==> config.mk <==
export PLATFORM = ihp-sg13g2
export DESIGN_NAME = fft_stage_sequencer
export DESIGN_NICKNAME = d
export VERILOG_FILES = /design/src/rtl/fft_pkg.sv /design/src/rtl/fft_seq_counter.sv /design/src/rtl/fft_stage_sequencer.sv
export SDC_FILE = /design/constraint.sdc
export NUM_CORES = 1
export LEC_CHECK = 0
export CAP_MARGIN = 20
export CORE_MARGIN = 18
export CORE_UTILIZATION = 46
export CTS_CLUSTER_DIAMETER = 200
export DETAILED_ROUTE_END_ITERATION = 10
export DONT_BUFFER_PORTS = 1
export PLACE_DENSITY_LB_ADDON = 0.05
export SLEW_MARGIN = 20
export SYNTH_ARGS = -nofsm -noshare
export SYNTH_HDL_FRONTEND = slang
export SYNTH_HIERARCHICAL = 1
export SYNTH_SLANG_ARGS = --single-unit
export TNS_END_PERCENT = 100
==> constraint.sdc <==
create_clock -name clk -period 1.81 [get_ports clk]
set_input_delay 0.0905 -clock clk [delete_from_list [all_inputs] [get_ports clk]]
set_output_delay 0.0905 -clock clk [all_outputs]
set_load 0.01 [all_outputs]
==> src/rtl/fft_pkg.sv <==
// Shared definitions for the FFT stage sequencer: state encoding, default
// parameter values and the largest supported transform size.
package fft_pkg;

  localparam int DEF_ADDR_WIDTH   = 12;
  localparam int DEF_BFLY_CYCLES  = 10;
  localparam int DEF_DRAIN_CYCLES = 32;
  localparam int MAX_LOG2_POINTS  = 11;

  // Wide enough for the longest phase: readout of 2^11 points takes 4096 cycles,
  // and drain/slot lengths are expected to stay well below 2^16.
  localparam int CNT_WIDTH = 16;

  typedef enum logic [2:0] {
    IDLE,
    RUN,
    DRAIN,
    READOUT,
    DONE
  } seq_state_t;

  // A transform size is usable only between 2 and 2^MAX_LOG2_POINTS points.
  function automatic logic cfg_valid(input logic [3:0] log2_n);
    return (log2_n != 4'd0) && (int'(log2_n) <= MAX_LOG2_POINTS);
  endfunction

endpackage

==> src/rtl/fft_seq_counter.sv <==
// Loadable down-counter with terminal-count flag. The sequencer reloads it at
// the start of every butterfly slot, drain and readout phase.
module fft_seq_counter
  import fft_pkg::*;
#(
  parameter int WIDTH = CNT_WIDTH
) (
  input  logic             clk,
  input  logic             rst,
  input  logic             load,
  input  logic             en,
  input  logic [WIDTH-1:0] load_value,
  output logic             tc
);

  logic [WIDTH-1:0] count;

  // Load wins over counting; the count parks at zero once it gets there.
  always_ff @(posedge clk or posedge rst) begin
    if (rst) begin
      count <= '0;
    end else if (load) begin
      count <= load_value;
    end else if (en && (count != '0)) begin
      count <= count - 1'b1;
    end
  end

  assign tc = (count == '0);

endmodule

==> src/rtl/fft_stage_sequencer.sv <==
// FFT stage sequencer: steps through log2(N) butterfly stages, each followed
// by a pipeline drain, then a readout phase that strobes one address per two
// cycles. Optional feature: define FFT_SEQ_PERF_CNT_EN to add the perf_cycles
// busy-cycle counter output.
module fft_stage_sequencer
  import fft_pkg::*;
#(
  parameter int ADDR_WIDTH   = DEF_ADDR_WIDTH,
  parameter int BFLY_CYCLES  = DEF_BFLY_CYCLES,
  parameter int DRAIN_CYCLES = DEF_DRAIN_CYCLES
) (
  input  logic                  clk,
  input  logic                  rst,
  input  logic                  start,
  input  logic                  abort,
  input  logic [3:0]            log2_points,
  output logic [3:0]            stage_number,
  output logic [3:0]            stage_level,
  output logic [ADDR_WIDTH-1:0] max_point_fft,
  output logic                  ena_fft_core,
  output logic                  ena_fft_wait,
  output logic                  ena_mul_fp_clk,
  output logic                  busy,
  output logic                  done,
  output logic                  cfg_err
`ifdef FFT_SEQ_PERF_CNT_EN
  ,
  output logic [19:0]           perf_cycles
`endif
);

  localparam logic [CNT_WIDTH-1:0] SLOT_RELOAD  = CNT_WIDTH'(BFLY_CYCLES - 1);
  localparam logic [CNT_WIDTH-1:0] DRAIN_RELOAD = CNT_WIDTH'(DRAIN_CYCLES - 1);

  seq_state_t            state;
  logic [ADDR_WIDTH-1:0] bfly_left;
  logic                  cnt_load;
  logic [CNT_WIDTH-1:0]  cnt_load_value;
  logic                  cnt_tc;
  logic                  start_ok;
  logic                  last_stage;

  assign start_ok   = start && cfg_valid(log2_points);
  assign last_stage = (stage_level == (stage_number - 4'd1));

  // Decide when the shared phase counter reloads and with which length.
  always_comb begin
    cnt_load       = 1'b0;
    cnt_load_value = '0;
    if (state == IDLE) begin
      if (start_ok) begin
        cnt_load       = 1'b1;
        cnt_load_value = SLOT_RELOAD;
      end
    end else if (abort) begin
      cnt_load       = 1'b1;
      cnt_load_value = '0;
    end else if (cnt_tc) begin
      if (state == RUN) begin
        cnt_load       = 1'b1;
        cnt_load_value = (bfly_left != '0) ? SLOT_RELOAD : DRAIN_RELOAD;
      end else if (state == DRAIN) begin
        cnt_load       = 1'b1;
        cnt_load_value = last_stage ? CNT_WIDTH'({max_point_fft, 1'b1}) : SLOT_RELOAD;
      end
    end
  end

  fft_seq_counter #(
    .WIDTH(CNT_WIDTH)
  ) u_phase_cnt (
    .clk       (clk),
    .rst       (rst),
    .load      (cnt_load),
    .en        (state != IDLE),
    .load_value(cnt_load_value),
    .tc        (cnt_tc)
  );

  // Phase FSM; every output is set on the transition into the cycle it describes.
  always_ff @(posedge clk or posedge rst) begin
    if (rst) begin
      state          <= IDLE;
      bfly_left      <= '0;
      stage_number   <= '0;
      stage_level    <= '0;
      max_point_fft  <= '0;
      ena_fft_core   <= 1'b0;
      ena_fft_wait   <= 1'b0;
      ena_mul_fp_clk <= 1'b0;
      busy           <= 1'b0;
      done           <= 1'b0;
      cfg_err        <= 1'b0;
    end else begin
      done    <= 1'b0;
      cfg_err <= 1'b0;
      if (state == IDLE) begin
        if (start_ok) begin
          state         <= RUN;
          stage_number  <= log2_points;
          stage_level   <= '0;
          max_point_fft <= ADDR_WIDTH'((32'd1 << log2_points) - 32'd1);
          bfly_left     <= ADDR_WIDTH'((32'd1 << (log2_points - 4'd1)) - 32'd1);
          ena_fft_core  <= 1'b1;
          busy          <= 1'b1;
        end else if (start) begin
          cfg_err <= 1'b1;
        end
      end else if (abort) begin
        state          <= IDLE;
        ena_fft_core   <= 1'b0;
        ena_fft_wait   <= 1'b0;
        ena_mul_fp_clk <= 1'b0;
        busy           <= 1'b0;
      end else begin
        case (state)
          RUN: begin
            if (cnt_tc) begin
              if (bfly_left != '0) begin
                bfly_left <= bfly_left - 1'b1;
              end else begin
                state        <= DRAIN;
                ena_fft_core <= 1'b0;
                ena_fft_wait <= 1'b1;
              end
            end
          end
          DRAIN: begin
            if (cnt_tc) begin
              if (last_stage) begin
                state          <= READOUT;
                ena_mul_fp_clk <= 1'b1;
              end else begin
                state        <= RUN;
                stage_level  <= stage_level + 4'd1;
                bfly_left    <= max_point_fft >> 1;
                ena_fft_core <= 1'b1;
                ena_fft_wait <= 1'b0;
              end
            end
          end
          READOUT: begin
            if (cnt_tc) begin
              state          <= DONE;
              ena_fft_wait   <= 1'b0;
              ena_mul_fp_clk <= 1'b0;
              done           <= 1'b1;
            end else begin
              ena_mul_fp_clk <= ~ena_mul_fp_clk;
            end
          end
          DONE: begin
            state <= IDLE;
            busy  <= 1'b0;
          end
          default: begin
            state <= IDLE;
          end
        endcase
      end
    end
  end

`ifdef FFT_SEQ_PERF_CNT_EN
  // Busy-cycle count for the latest transform, held once it finishes.
  always_ff @(posedge clk or posedge rst) begin
    if (rst) begin
      perf_cycles <= '0;
    end else if ((state == IDLE) && start_ok) begin
      perf_cycles <= '0;
    end else if (busy) begin
      perf_cycles <= perf_cycles + 20'd1;
    end
  end
`endif

endmodule

# [Word-level counts from Yosys, hierarchy flattened]
# Index checks and enable logic that the tools add are counted.
[classes] n_addsub=7 n_mul=0 div=0 order_cmp=1 eq_ne=23 shifts=2 muxes=69 n_bitwise=2 n_reduce_logical=25
[op_table] op="two-way mux 12 bit" count=7
[op_table] op="two-way mux 13 bit" count=5
[op_table] op="two-way mux 16 bit" count=3
[op_table] op="subtractor 12 x 1 -> 12 bit, second input constant" count=3
[op_table] op="two-way mux 1 bit" count=33
[op_table] op="two-way mux 4 bit" count=7
[op_table] op="!= test 3 bit, second input constant" count=9
[op_table] op="one-hot mux 12 bit (2 select lines)" count=1
[op_table] op="<< shifter 1 x 4 -> 12 bit, first input constant" count=2
[op_table] op="two-way mux 3 bit" count=7
[op_table] op="!= test 4 bit, second input constant" count=5
[op_table] op="logical NOT 16 bit" count=1
[op_table] op="nonzero test 16 bit" count=1
[op_table] op="subtractor 16 x 1 -> 16 bit, second input constant" count=1
[op_table] op="AND reduction 7 bit" count=2
[op_table] op="nonzero test 12 bit" count=1
[op_table] op="nonzero test 3 bit" count=4
[op_table] op="nonzero test 4 bit" count=3
[op_table] op="AND reduction 5 bit" count=2
[op_table] op="one-hot mux 3 bit (3 select lines)" count=1
[op_table] op="subtractor 4 x 1 -> 4 bit, second input constant" count=2
[op_table] op="equality test 3 x 2 -> 1 bit, second input constant" count=2
[op_table] op="AND reduction 6 bit" count=1
[op_table] op="nonzero test 2 bit" count=3
[op_table] op="17 further kinds" count=23
[word_totals] reg_bits=57 latch_bits=0 mem_bits_rw=0 mem_bits_ro=0 in_bits=8 output_inout_bits=26 elab_cells=141 memories=0

# [Logic depth before layout (Yosys ltp)]
# Gate-level depths: netlist of the first run.
[logic_depth] depth_word=9 mapped_depth=12 depth_no_buf=10

# [Modules after synthesis]
# The synthesis of the first run kept the hierarchy.
[by_module_without_submodules] mod="fft_stage_sequencer" n_inst=1 cells_per_inst=332 area_per_inst_um2=4800.6 seq_area_each_um2=1959.6
[by_module_without_submodules] mod="fft_seq_counter" n_inst=1 cells_per_inst=106 area_per_inst_um2=1716.4 seq_area_each_um2=783.8

# [Worst setup path after synthesis of the first run]
# Ideal clock, no wire load.
[synth_path] path_kind="reg2reg" from="register u_phase_cnt.count[10]" to="register bfly_left[0]" setup_ns=0.122 arrival_time_ns=1.777 t_required_ns=1.688 slack_ns=-0.089 stages_incl_launch_ff=11 n_path_buf=1 period_less_slack_ns=1.899 cell_sequence="dfrbpq_1 -> or3_2 -> or4_1 -> buf_4 -> nor2_1 -> nor2b_1 -> a21oi_1 -> a221oi_1 -> o21ai_1 -> nor2_2 -> mux2_1"
[synth_via] elab_chain_cells=3 elab_cells_between_ends=4 cone_classes="eq/ne (2); reduce/logical (2)"
[synth_rtl] element="start: declaration" line_no="fft_seq_counter.sv:16" source="logic [WIDTH-1:0] count;"
[synth_rtl] element="start signal: assignment" line_no="fft_seq_counter.sv:23" source="count <= load_value;"
[synth_rtl] element="start signal: assignment" line_no="fft_seq_counter.sv:25" source="count <= count - 1'b1;"
[synth_rtl] element="logical NOT 16 bit (*)" line_no="fft_seq_counter.sv:29" source="assign tc = (count == '0);"
[synth_rtl] element="net cnt_tc" line_no="fft_stage_sequencer.sv:39" source="logic cnt_tc;"
[synth_rtl] element="!= test 3 bit (no source line)"
[synth_rtl] element="AND reduction 7 bit (no source line) (*)"
[synth_rtl] element="end signal: assignment" line_no="fft_stage_sequencer.sv:103" source="bfly_left <= ADDR_WIDTH'((32'd1 << (log2_points - 4'd1)) - 32'd1);"
[synth_rtl] element="end signal: assignment" line_no="fft_stage_sequencer.sv:120" source="bfly_left <= bfly_left - 1'b1;"
[synth_rtl] element="end signal: assignment" line_no="fft_stage_sequencer.sv:136" source="bfly_left <= max_point_fft >> 1;"
[synth_rtl] element="end: declaration" line_no="fft_stage_sequencer.sv:36" source="logic [ADDR_WIDTH-1:0] bfly_left;"
# The timed path passes the listed nets; every way through them passes the cells marked *.
# A chain may end at the register's enable or synchronous reset.

# [Worst setup path after layout of the first run]
[layout_path] from="register u_phase_cnt.count[9]" to="register bfly_left[0]"
# The elaborated chain is that of the path after synthesis.

==> run summary, run 1 <==
RSZ-0062 raised after global routing: yes
Max-cap violation count: 0
Gpl congestion: 0.497
CTS Root Cell: buf_4
Post-DRT Antenna Nets: 0
Row count: 31
Placed Cells: 472
Syn Inst Count: 438
Worst-margin pin slew: 0.362 ns
Crit. End Element: register
CP bufs+invs: 0
Metal2 Track Usage GR: 21.2%
Post-synthesis sequential area ratio: 42.1%
Final std cells w/o fill: 503
Arr. time, crit path: 1.84 ns
CP Max Fanout: 5
Diode count: 0
H-tree levels: 3
CTS tree: done
Critical-path top delay cell: a221oi_1
Max-slew violations: 0
Worst hold endpoint: cfg_err
Clk slew on worst S/H paths: 0.06 ns
GRT overflow: 0
Final hold violations: 0
Tcrit/Tclk final: 94.9%
Post-placement worst setup slack: -0.0292 ns
Vias in the first global route: 3331
Endpoints failing setup: 0
CP required: 1.93 ns
Max-slew headroom: 85.6%
Hold path start: log2_points[2]
CP top delay family: simple AND/OR/NAND/NOR gates
Die Ht: 155 microns
CP max stage delay: 0.21 ns
Buffers on Ports: 0
Mapped Area: 0.00652 sq mm
Metal4 usage: 0%
# IOs: 34
Final nets: 513
Layout area overhead: 9.66%
Final Critical Period: 1.72 ns
Worst vdd ir: 12.6 mV
Maximum clock insertion buffer count: 2
#FFs+latches synth: 56
Setup ws final: 0.0932 ns
Top_reg_cell synth: dfrbpq_1
Initial Util: 46.9%
Worst r2r src: u_phase_cnt/count[9]
Outcome: finished, final reports clean
Via density: 6.67
Die W: 155 microns
Global-route wire length before repair: 22.5 mm
Num CTS Buffers: 9
# Taps: 0
Synth Warn #: 4
Power Dens Cells: 751 mW/mm^2
R2R setup slack: 0.09 ns
CTS Sinks: 56
CP Class: register to register
1st-iter DRT viols: 235
Hold Crit Class: primary input to register
Reg2reg end: bfly_left[0]
Syn avg cell area: 14.9 sq um
Worst-Skew Late Latency: 0.24 ns
Most common cell on crit path: nor2_2
GR peak layer: Metal2
Max-fanout violation count: 0
Global routing usage on Metal3: 13.1%
Total power: 5.37 mW
Critical Path Source Type: register
Clock Skews: 0.0114 ns
Routed vias: 3356
DRC Markers: 0
Hold Crit Depth: 2
Leakage: 447 nW
Initial DRT Pass Iterations: 4
Post-Route WL: 14.6 mm
Synth unique cells: 39
Detail Placement HPWL: 11.1 mm
Die area: 0.0240 sq mm
Antenna violations before repair: 0
Share of post-route cells with drive strength above 1: 9.34%
Largest net degree at the start of global routing: 13
Fmax: 0.582 GHz
Worst R2R Path Depth: 9
Sequence of cells on the critical path: or3_2 > or4_1 > nor2_2 > nor2b_2 > a21oi_2 > a221oi_1 > o21ai_1 > nor2_2 > mux2_1
Core area: 0.0139 sq mm
Avg WL per Cell: 29.1 microns
Gr usage total: 8.32%
==> state kept, by name, summed over array words and instances, names as in the netlist <==
name               count
bfly_left             12
state                  3
u_phase_cnt/count     16
stage_number           3
stage_level            4
done                   1
max_point_fft         12
cfg_err                1
ena_fft_wait           1
ena_mul_fp_clk         1
busy                   1
ena_fft_core           1
==> worst max path at each step <==
| stage | start | endpoint | slack [ns] | depth (start not counted) |
|---|---|---|---|---|
| floorplan | u_phase_cnt/count[10] | bfly_left[0] | 0.008 | 10 |
| global placement | u_phase_cnt/count[10] | bfly_left[9] | 0.04 | 10 |
| detailed placement | u_phase_cnt/count[10] | bfly_left[8] | -0.03 | 10 |
| CTS | u_phase_cnt/count[10] | bfly_left[3] | 0.01 | 10 |
| global route | u_phase_cnt/count[0] | bfly_left[9] | -0.07 | 10 |
| finish | u_phase_cnt/count[9] | bfly_left[0] | 0.09 | 9 |
==> placed cells by master (no fill, tap or decap), types with 5 or more instances in the layout <==
cell type / count
nand4_1: 10
buf_1: 56
a21oi_1: 24
nand2_1: 32
dfrbpq_2: 5
or2_1: 7
nor2_2: 5
buf_4: 12
a21o_1: 9
inv_1: 26
a221oi_1: 5
mux2_1: 13
nor2_1: 30
nand2b_1: 12
nor3_1: 10
a22oi_1: 9
buf_2: 10
nand3_1: 24
dfrbpq_1: 51
xnor2_1: 11
xor2_1: 6
and2_1: 17
or4_1: 7
o21ai_1: 62
or3_1: 6
dlygate4sd3_1: 8
nor4_1: 9
==> per-stage QoR <==
step / hold slack (ns) / TNS, ns / util (%) / area [sq um]
3_3_place_gp: 0.155 / 0 / 48.4 / 6730
6_report: 0.0206 / 0 / 51.4 / 7150
4_1_cts: 0.00610 / 0 / 50.2 / 6970
3_5_place_dp: 0.156 / -0.121 / 48.4 / 6730
5_1_grt: 0.00521 / -0.445 / 51.4 / 7150
2_1_floorplan: 0.172 / 0 / - / 6540
==> final cells by class <==
class	count	area (sq um)
Clock buffer	9	131
Timing Repair Buffer	79	719
Tie cell	3	21.8
Inverter	27	149
Multi-Input combinational cell	329	3370
Sequential cell	56	2750
Fill cell	838	6750
==> per-layer routing <==
metal | part of all wire, % | wire length [microns]
Metal5 | 0 | 0
Metal3 | 44 | 6380
Metal2 | 53 | 7770
Metal4 | 3.2 | 473
==> synthesized netlist by cell type (10+ instances only) <==
| cell type | number | area share [%] |
|---|---|---|
| buf_1 | 17 | 1.9 |
| mux2_1 | 13 | 3.6 |
| xnor2_1 | 11 | 2.5 |
| nand2b_1 | 12 | 1.7 |
| o21ai_1 | 62 | 8.6 |
| inv_1 | 26 | 2.2 |
| nand3_1 | 24 | 3.3 |
| dfrbpq_1 | 56 | 42 |
| and2_1 | 17 | 2.4 |
| nor2_1 | 33 | 3.7 |
| nand2_1 | 32 | 3.6 |
| nand4_1 | 10 | 1.7 |
| nor3_1 | 12 | 1.7 |
| a21oi_1 | 25 | 3.5 |
==> logic make-up (layout without fill, tap and decap cells) <==
logic type | after synthesis | after routing | synth area share (%)
and+or+nand+nor | 189 | 189 | 27.4
xor gates and xnor gates | 17 | 17 | 3.79
other | 1 | 3 | 0.111
muxes | 13 | 13 | 3.62
AOI/OAI and AO/OA | 110 | 110 | 16.5
buffers and inverters | 52 | 115 | 6.54
DFF | 56 | 56 | 42.1
==> report_power, final <==
part	internal [mW]	total, mW	switching [mW]
sequential	2.34	2.71	0.369
combinational	0.964	2.20	1.24
clock	0.184	0.460	0.275
total	3.49	5.37	1.88
==> timing repair <==
action,CTS,global route
hold endpoints to repair,8,2
hold buffers,6,2
resized for setup,0,17
setup buffers,2,12
pin swaps,2,11
endpoints found under the setup margin,6,27
Note: power is estimated with default switching activity, not from simulation.
==> inputs of run 2 (changes only) <==
clock period = 1.9 ns   (was 1.81 ns; I/O delays follow)
==> run summary, run 2 (same netlist as run 1, synthesis figures left out) <==
Outcome: finished, final reports clean
CP required: 2.02 ns
Max-cap violation count: 0
Placed Area: 0.00667 sq mm
Total power: 4.96 mW
CP bufs+invs: 0
Post-placement worst setup slack: 0.0276 ns
Endpoints failing setup: 0
Largest net degree at the start of global routing: 13
Fill cells: 820
Row count: 31
Final Critical Period: 1.75 ns
Commonest non-fill, non-tap cell in the layout: o21ai_1
Max-slew violations: 0
Worst hold endpoint: max_point_fft[5]
Layout area overhead: 7.46%
Max-slew headroom: 83.1%
Diode count: 0
Hold Crit Depth: 2
Final hold violations: 0
Share of post-route cells with drive strength above 1: 6.76%
Leakage: 462 nW
Crit. End Element: register
Clock Skews: 0.00949 ns
Detail Placement HPWL: 10.7 mm
Die W: 155 microns
Worst R2R Path Depth: 9
Sequence of cells on the critical path: or3_2 > or4_1 > nor2_2 > nor2b_2 > a21oi_1 > a221oi_1 > o21ai_1 > nor2_2 > mux2_1
Final nets: 498
CTS Root Cell: buf_4
Fmax: 0.572 GHz
Setup tns final: 0 ns
Commonest cells after routing, fill and taps aside: o21ai_1, dfrbpq_1, buf_1
GRT overflow: 0
Critical Path Source Type: register
Max-fanout violation count: 0
Setup ws final: 0.152 ns
Placed Cells: 466
Final std cells w/o fill: 488
Critical-path top delay cell: or4_1
Tcrit/Tclk final: 92.0%
Vias in the first global route: 3472
CTS tree: done
Power Dens Cells: 709 mW/mm^2
Global-route wire length before repair: 22.3 mm
Max reg flops: 16
Core area: 0.0139 sq mm
CP top delay family: simple AND/OR/NAND/NOR gates
Die Ht: 155 microns
Reg2reg end: bfly_left[0]
Antenna violations before repair: 0
Gr usage total: 8.18%
DRC Markers: 0
CP Max Fanout: 6
Hold Crit Class: primary input to register
Initial DRT Pass Iterations: 4
Min Hold Slack: 0.0219 ns
Num CTS Buffers: 9
Initial Util: 46.9%
Worst-margin pin slew: 0.423 ns
Top reg by flops: u_phase_cnt/count
Die area: 0.0240 sq mm
CP max stage delay: 0.22 ns
# Taps: 0
Maximum clock insertion buffer count: 2
# IOs: 34
Final Instance Area: 0.00700 sq mm
Worst vdd ir: 7.60 mV
Gpl congestion: 0.491
Hold path start: log2_points[3]
Most common cell on crit path: nor2_2
Post-Route WL: 13.9 mm
Top Registers: u_phase_cnt/count: 16 flops, bfly_left: 12 flops, max_point_fft: 12 flops
Routed vias: 3352
Stages on worst setup path: 9
Worst r2r src: u_phase_cnt/count[10]
Via density: 6.87
Buffers on Ports: 0
H-tree levels: 3
Worst-Skew Late Latency: 0.24 ns
R2R setup slack: 0.15 ns
End-of-flow core utilization: 50.4%
Arr. time, crit path: 1.87 ns
CTS Sinks: 56
Clk slew on worst S/H paths: 0.05 ns
CP Class: register to register
Post-DRT Antenna Nets: 0
Avg WL per Cell: 28.5 microns
1st-iter DRT viols: 242
-- run 2: cell type report --
class                           count  area (sq um)  share of cell area [%]
Inverter                           27           149                    2.12
Clock buffer                        9           131                    1.87
Tie cell                            3          21.8                   0.311
Multi-Input combinational cell    329          3350                    47.8
Sequential cell                    56          2740                    39.2
Timing Repair Buffer               64           608                    8.68
-- run 2: repair_timing --
| action | in CTS | in global routing |
|---|---|---|
| setup buffers | 0 | 4 |
| endpoints found under the hold margin | 9 | 3 |
| resized for setup | 0 | 7 |
| setup endpoints to repair | 0 | 26 |
| hold buffers | 7 | 2 |
-- run 2: worst max path at each step --
| stage | start | end | slack (ns) |
|---|---|---|---|
| 2_1_floorplan | u_phase_cnt/count[10] | bfly_left[0] | 0.0005 |
| 6_report | u_phase_cnt/count[10] | bfly_left[0] | 0.15 |
| 4_1_cts | u_phase_cnt/count[10] | bfly_left[0] | 0.004 |
| 3_3_place_gp | u_phase_cnt/count[10] | bfly_left[0] | 0.12 |
| 5_1_grt | u_phase_cnt/count[1] | bfly_left[0] | -0.002 |
| 3_5_place_dp | u_phase_cnt/count[10] | bfly_left[0] | 0.03 |
-- run 2: per-layer routing --
metal | GRT usage, % | vias up | routed length (microns)
Metal2 | 20.2 | 1589 | 7080
Metal5 | 0 | - | 0
Metal4 | 0.0383 | 0 | 529
Metal1 | - | 1681 | -
Metal3 | 13.3 | 82 | 6300
-- run 2: report_power, final --
| group | internal (mW) | switching [mW] | total, mW |
|---|---|---|---|
| combinational | 0.851 | 1.10 | 1.96 |
| sequential | 2.22 | 0.363 | 2.58 |
| clock | 0.175 | 0.249 | 0.425 |
| total | 3.25 | 1.72 | 4.96 |
-- run 2: worst register-to-register path, stage by stage, from the launching register on --
cell and delay [ns]:
dfrbpq_1 0.20, or3_2 0.20, or4_1 0.22, nor2_2 0.11, nor2b_2 0.15, a21oi_1 0.10
a221oi_1 0.19, o21ai_1 0.11, nor2_2 0.17, mux2_1 0.20
==> inputs of run 3 (changes only) <==
CORE_MARGIN = 35   (was 18)
SYNTH_HIERARCHICAL = default   (was 1)
TNS_END_PERCENT = 30   (was 100)
==> run summary, run 3 <==
Syn avg cell area: 14.5 sq um
Critical-path top delay cell: a221oi_1
Clock power share: 8.9%
Area occupied by registers: 0.00274 sq mm
Final Critical Period: 1.73 ns
Avg WL per Cell: 32.4 microns
Num CTS Buffers: 9
Maximum clock insertion buffer count: 2
Crit path to: bfly_left[4]
Worst r2r src: u_phase_cnt.count[0]
CP max stage delay: 0.31 ns
Arr. time, crit path: 1.85 ns
Initial Util: 48.0%
Post-DRT Antenna Nets: 0
Core area: 0.0142 sq mm
Buffers on Ports: 0
Gpl congestion: 0.485
Seq pwr share: 51.1%
Final nets: 501
Largest net degree at the start of global routing: 14
Area share of the largest cell type after synthesis: 40.2%
Outcome: finished, final reports clean
Endpoints failing setup: 0
GRT overflow: 0
Max-fanout violation count: 0
Commonest cells in the netlist: o21ai_1, dfrbpq_1, nand2_1
Mapped Area: 0.00682 sq mm
Initial DRT Pass Iterations: 4
Worst vdd ir: 6.77 mV
Critical Path Source Type: register
CP Max Fanout: 7
Max-cap violation count: 0
Power Dens Cells: 704 mW/mm^2
Syn nets: 480
Max-slew violations: 0
Comb pwr share: 39.9%
Synth Warn #: 1
Row count: 31
#FFs+latches synth: 56
R2R setup slack: 0.17 ns
Clk slew on worst S/H paths: 0.05 ns
H-tree levels: 3
Area of the multi-input gates: 0.00354 sq mm
Post-synthesis sequential area ratio: 40.2%
Top_reg_cell synth: dfrbpq_1
Worst-margin pin slew: 0.467 ns
Internal: 3.07 mW
CTS Sinks: 56
Die area: 0.0368 sq mm
Setup ws final: 0.169 ns
Diode count: 0
Worst R2R Path Depth: 7
# Post-CTS Setup Buffers: 0
Worst-Skew Late Latency: 0.24 ns
CTS Root Cell: buf_4
Commonest cells after routing, fill and taps aside: o21ai_1, dfrbpq_1, nand2_1
Reg2reg end: bfly_left[4]
# Taps: 0
Detail Placement HPWL: 12.5 mm
Synth unique cells: 37
Gr usage total: 5.83%
Net Sw Frac: 37.2%
# IOs: 34
CP startpoint: u_phase_cnt.count[0]
Total power: 4.90 mW
Share of post-route cells with drive strength above 1: 4.89%
Top reg by flops: u_phase_cnt.count
Post-placement worst setup slack: 0.208 ns
Fill cells: 858
Synth top area cells: dfrbpq_1, o21ai_1, nand2_1
CTS tree: done
CP required: 2.02 ns
DRC Markers: 0
Synth area leader: dfrbpq_1
Commonest non-fill, non-tap cell in the layout: o21ai_1
Clock Skews: 0.00811 ns
Antenna violations before repair: 0
Top Registers: u_phase_cnt.count: 16 flops, bfly_left: 12 flops, max_point_fft: 12 flops
Post-Route WL: 15.9 mm
Crit. End Element: register
End-of-flow core utilization: 48.9%
RSZ-0062 raised after global routing: no
Via density: 7.30
Global-route wire length before repair: 24.6 mm
Setup tns final: 0 ns
Syn Inst Count: 472
Top-count cell post-synth: o21ai_1
Vias in the first global route: 3540
Sequence of cells on the critical path: nor4_2 > and4_1 > nand2_2 > a221oi_1 > buf_1 > or2_1 > a21o_1
Routed vias: 3582
Max reg flops: 16
CP Class: register to register
Die W: 192 microns
Tcrit/Tclk final: 91.1%
Max-slew headroom: 81.4%
1st-iter DRT viols: 221
Sw Pwr: 1.82 mW
Hold Crit Class: primary input to register
Fmax: 0.578 GHz
Final hold violations: 0
Die Ht: 192 microns
Leakage: 481 nW
Layout area overhead: 1.89%
run 3: cell count changes in the layout (fill, tap and decap cells not counted), sizes merged, moves of 8 or more:
cell,change
a21oi,+9
nand3,-8
o21ai,+13
a21o,+11
xnor2,-9
nand2,+12
buf,-10
inv,-10
run 3: worst min-delay path by stage:
stage | startpoint | to | slack (ns) | depth (start not counted)
6_report | abort | u_phase_cnt.count[0] | 0.004 | 3
2_1_floorplan | start | cfg_err | 0.18 | 2
3_3_place_gp | log2_points[3] | max_point_fft[7] | 0.20 | 2
4_1_cts | abort | u_phase_cnt.count[0] | 0.002 | 3
3_5_place_dp | start | cfg_err | 0.21 | 2
5_1_grt | log2_points[2] | max_point_fft[6] | 0.003 | 2
run 3: cell families (layout without fill, tap and decap cells):
| group | count (synthesis) | in the layout | share of synthesized area (%) |
|---|---|---|---|
| xor+xnor | 7 | 7 | 1.49 |
| buf+inv | 59 | 78 | 7.92 |
| mux | 7 | 7 | 1.89 |
| compound gates | 147 | 147 | 21.7 |
| simple gates | 196 | 196 | 26.7 |
| flops | 56 | 56 | 40.2 |
run 3: area by class of cell:
cell class	instances	area share [%]
Multi-Input combinational cell	357	50.9
Sequential cell	56	39.5
Timing Repair Buffer	52	6.42
Inverter	17	1.33
Clock buffer	9	1.88
run 3: worst max-delay path: cells and delay by family, from the launching register on:
family                 cells  cell delay, ns
AO/OA/AOI/OAI              2            0.42
buffers and inverters      1            0.21
flip-flops                 1            0.24
AND/OR/NAND/NOR            4            0.75
run 3: through the flow:
step / hold slack, ns / cells / cell area, sq um
5_1_grt: 0.00266 / 491 / 6950
2_1_floorplan: 0.177 / 472 / 6820
3_3_place_gp: 0.205 / 475 / 6710
4_1_cts: 0.00203 / 491 / 6950
6_report: 0.00424 / 491 / 6950
3_5_place_dp: 0.206 / 475 / 6710
run 3: timing repair:
item | 4_1_cts | 5_1_grt
hold endpoints to repair | 9 | 0
endpoints found under the setup margin | 0 | 1
hold buffers | 7 | 0
resized for setup | 0 | 1
run 3: power by group through the flow:
stage          logic, mW  clock network (mW)  registers, mW
2_1_floorplan       1.61                   0           2.39
3_3_place_gp        1.90                   0           2.53
3_5_place_dp        1.92                   0           2.54
4_1_cts             1.94               0.446           2.52
5_1_grt             2.19               0.482           2.56
6_report            1.95               0.438           2.50
run 3: layer usage:
metal	vias up	GRT usage [%]	wire length, microns
Metal5	-	0	0
Metal4	0	0.0476	792
Metal3	127	8.75	6750
Metal2	1697	15.2	8370
Metal1	1758	-	-
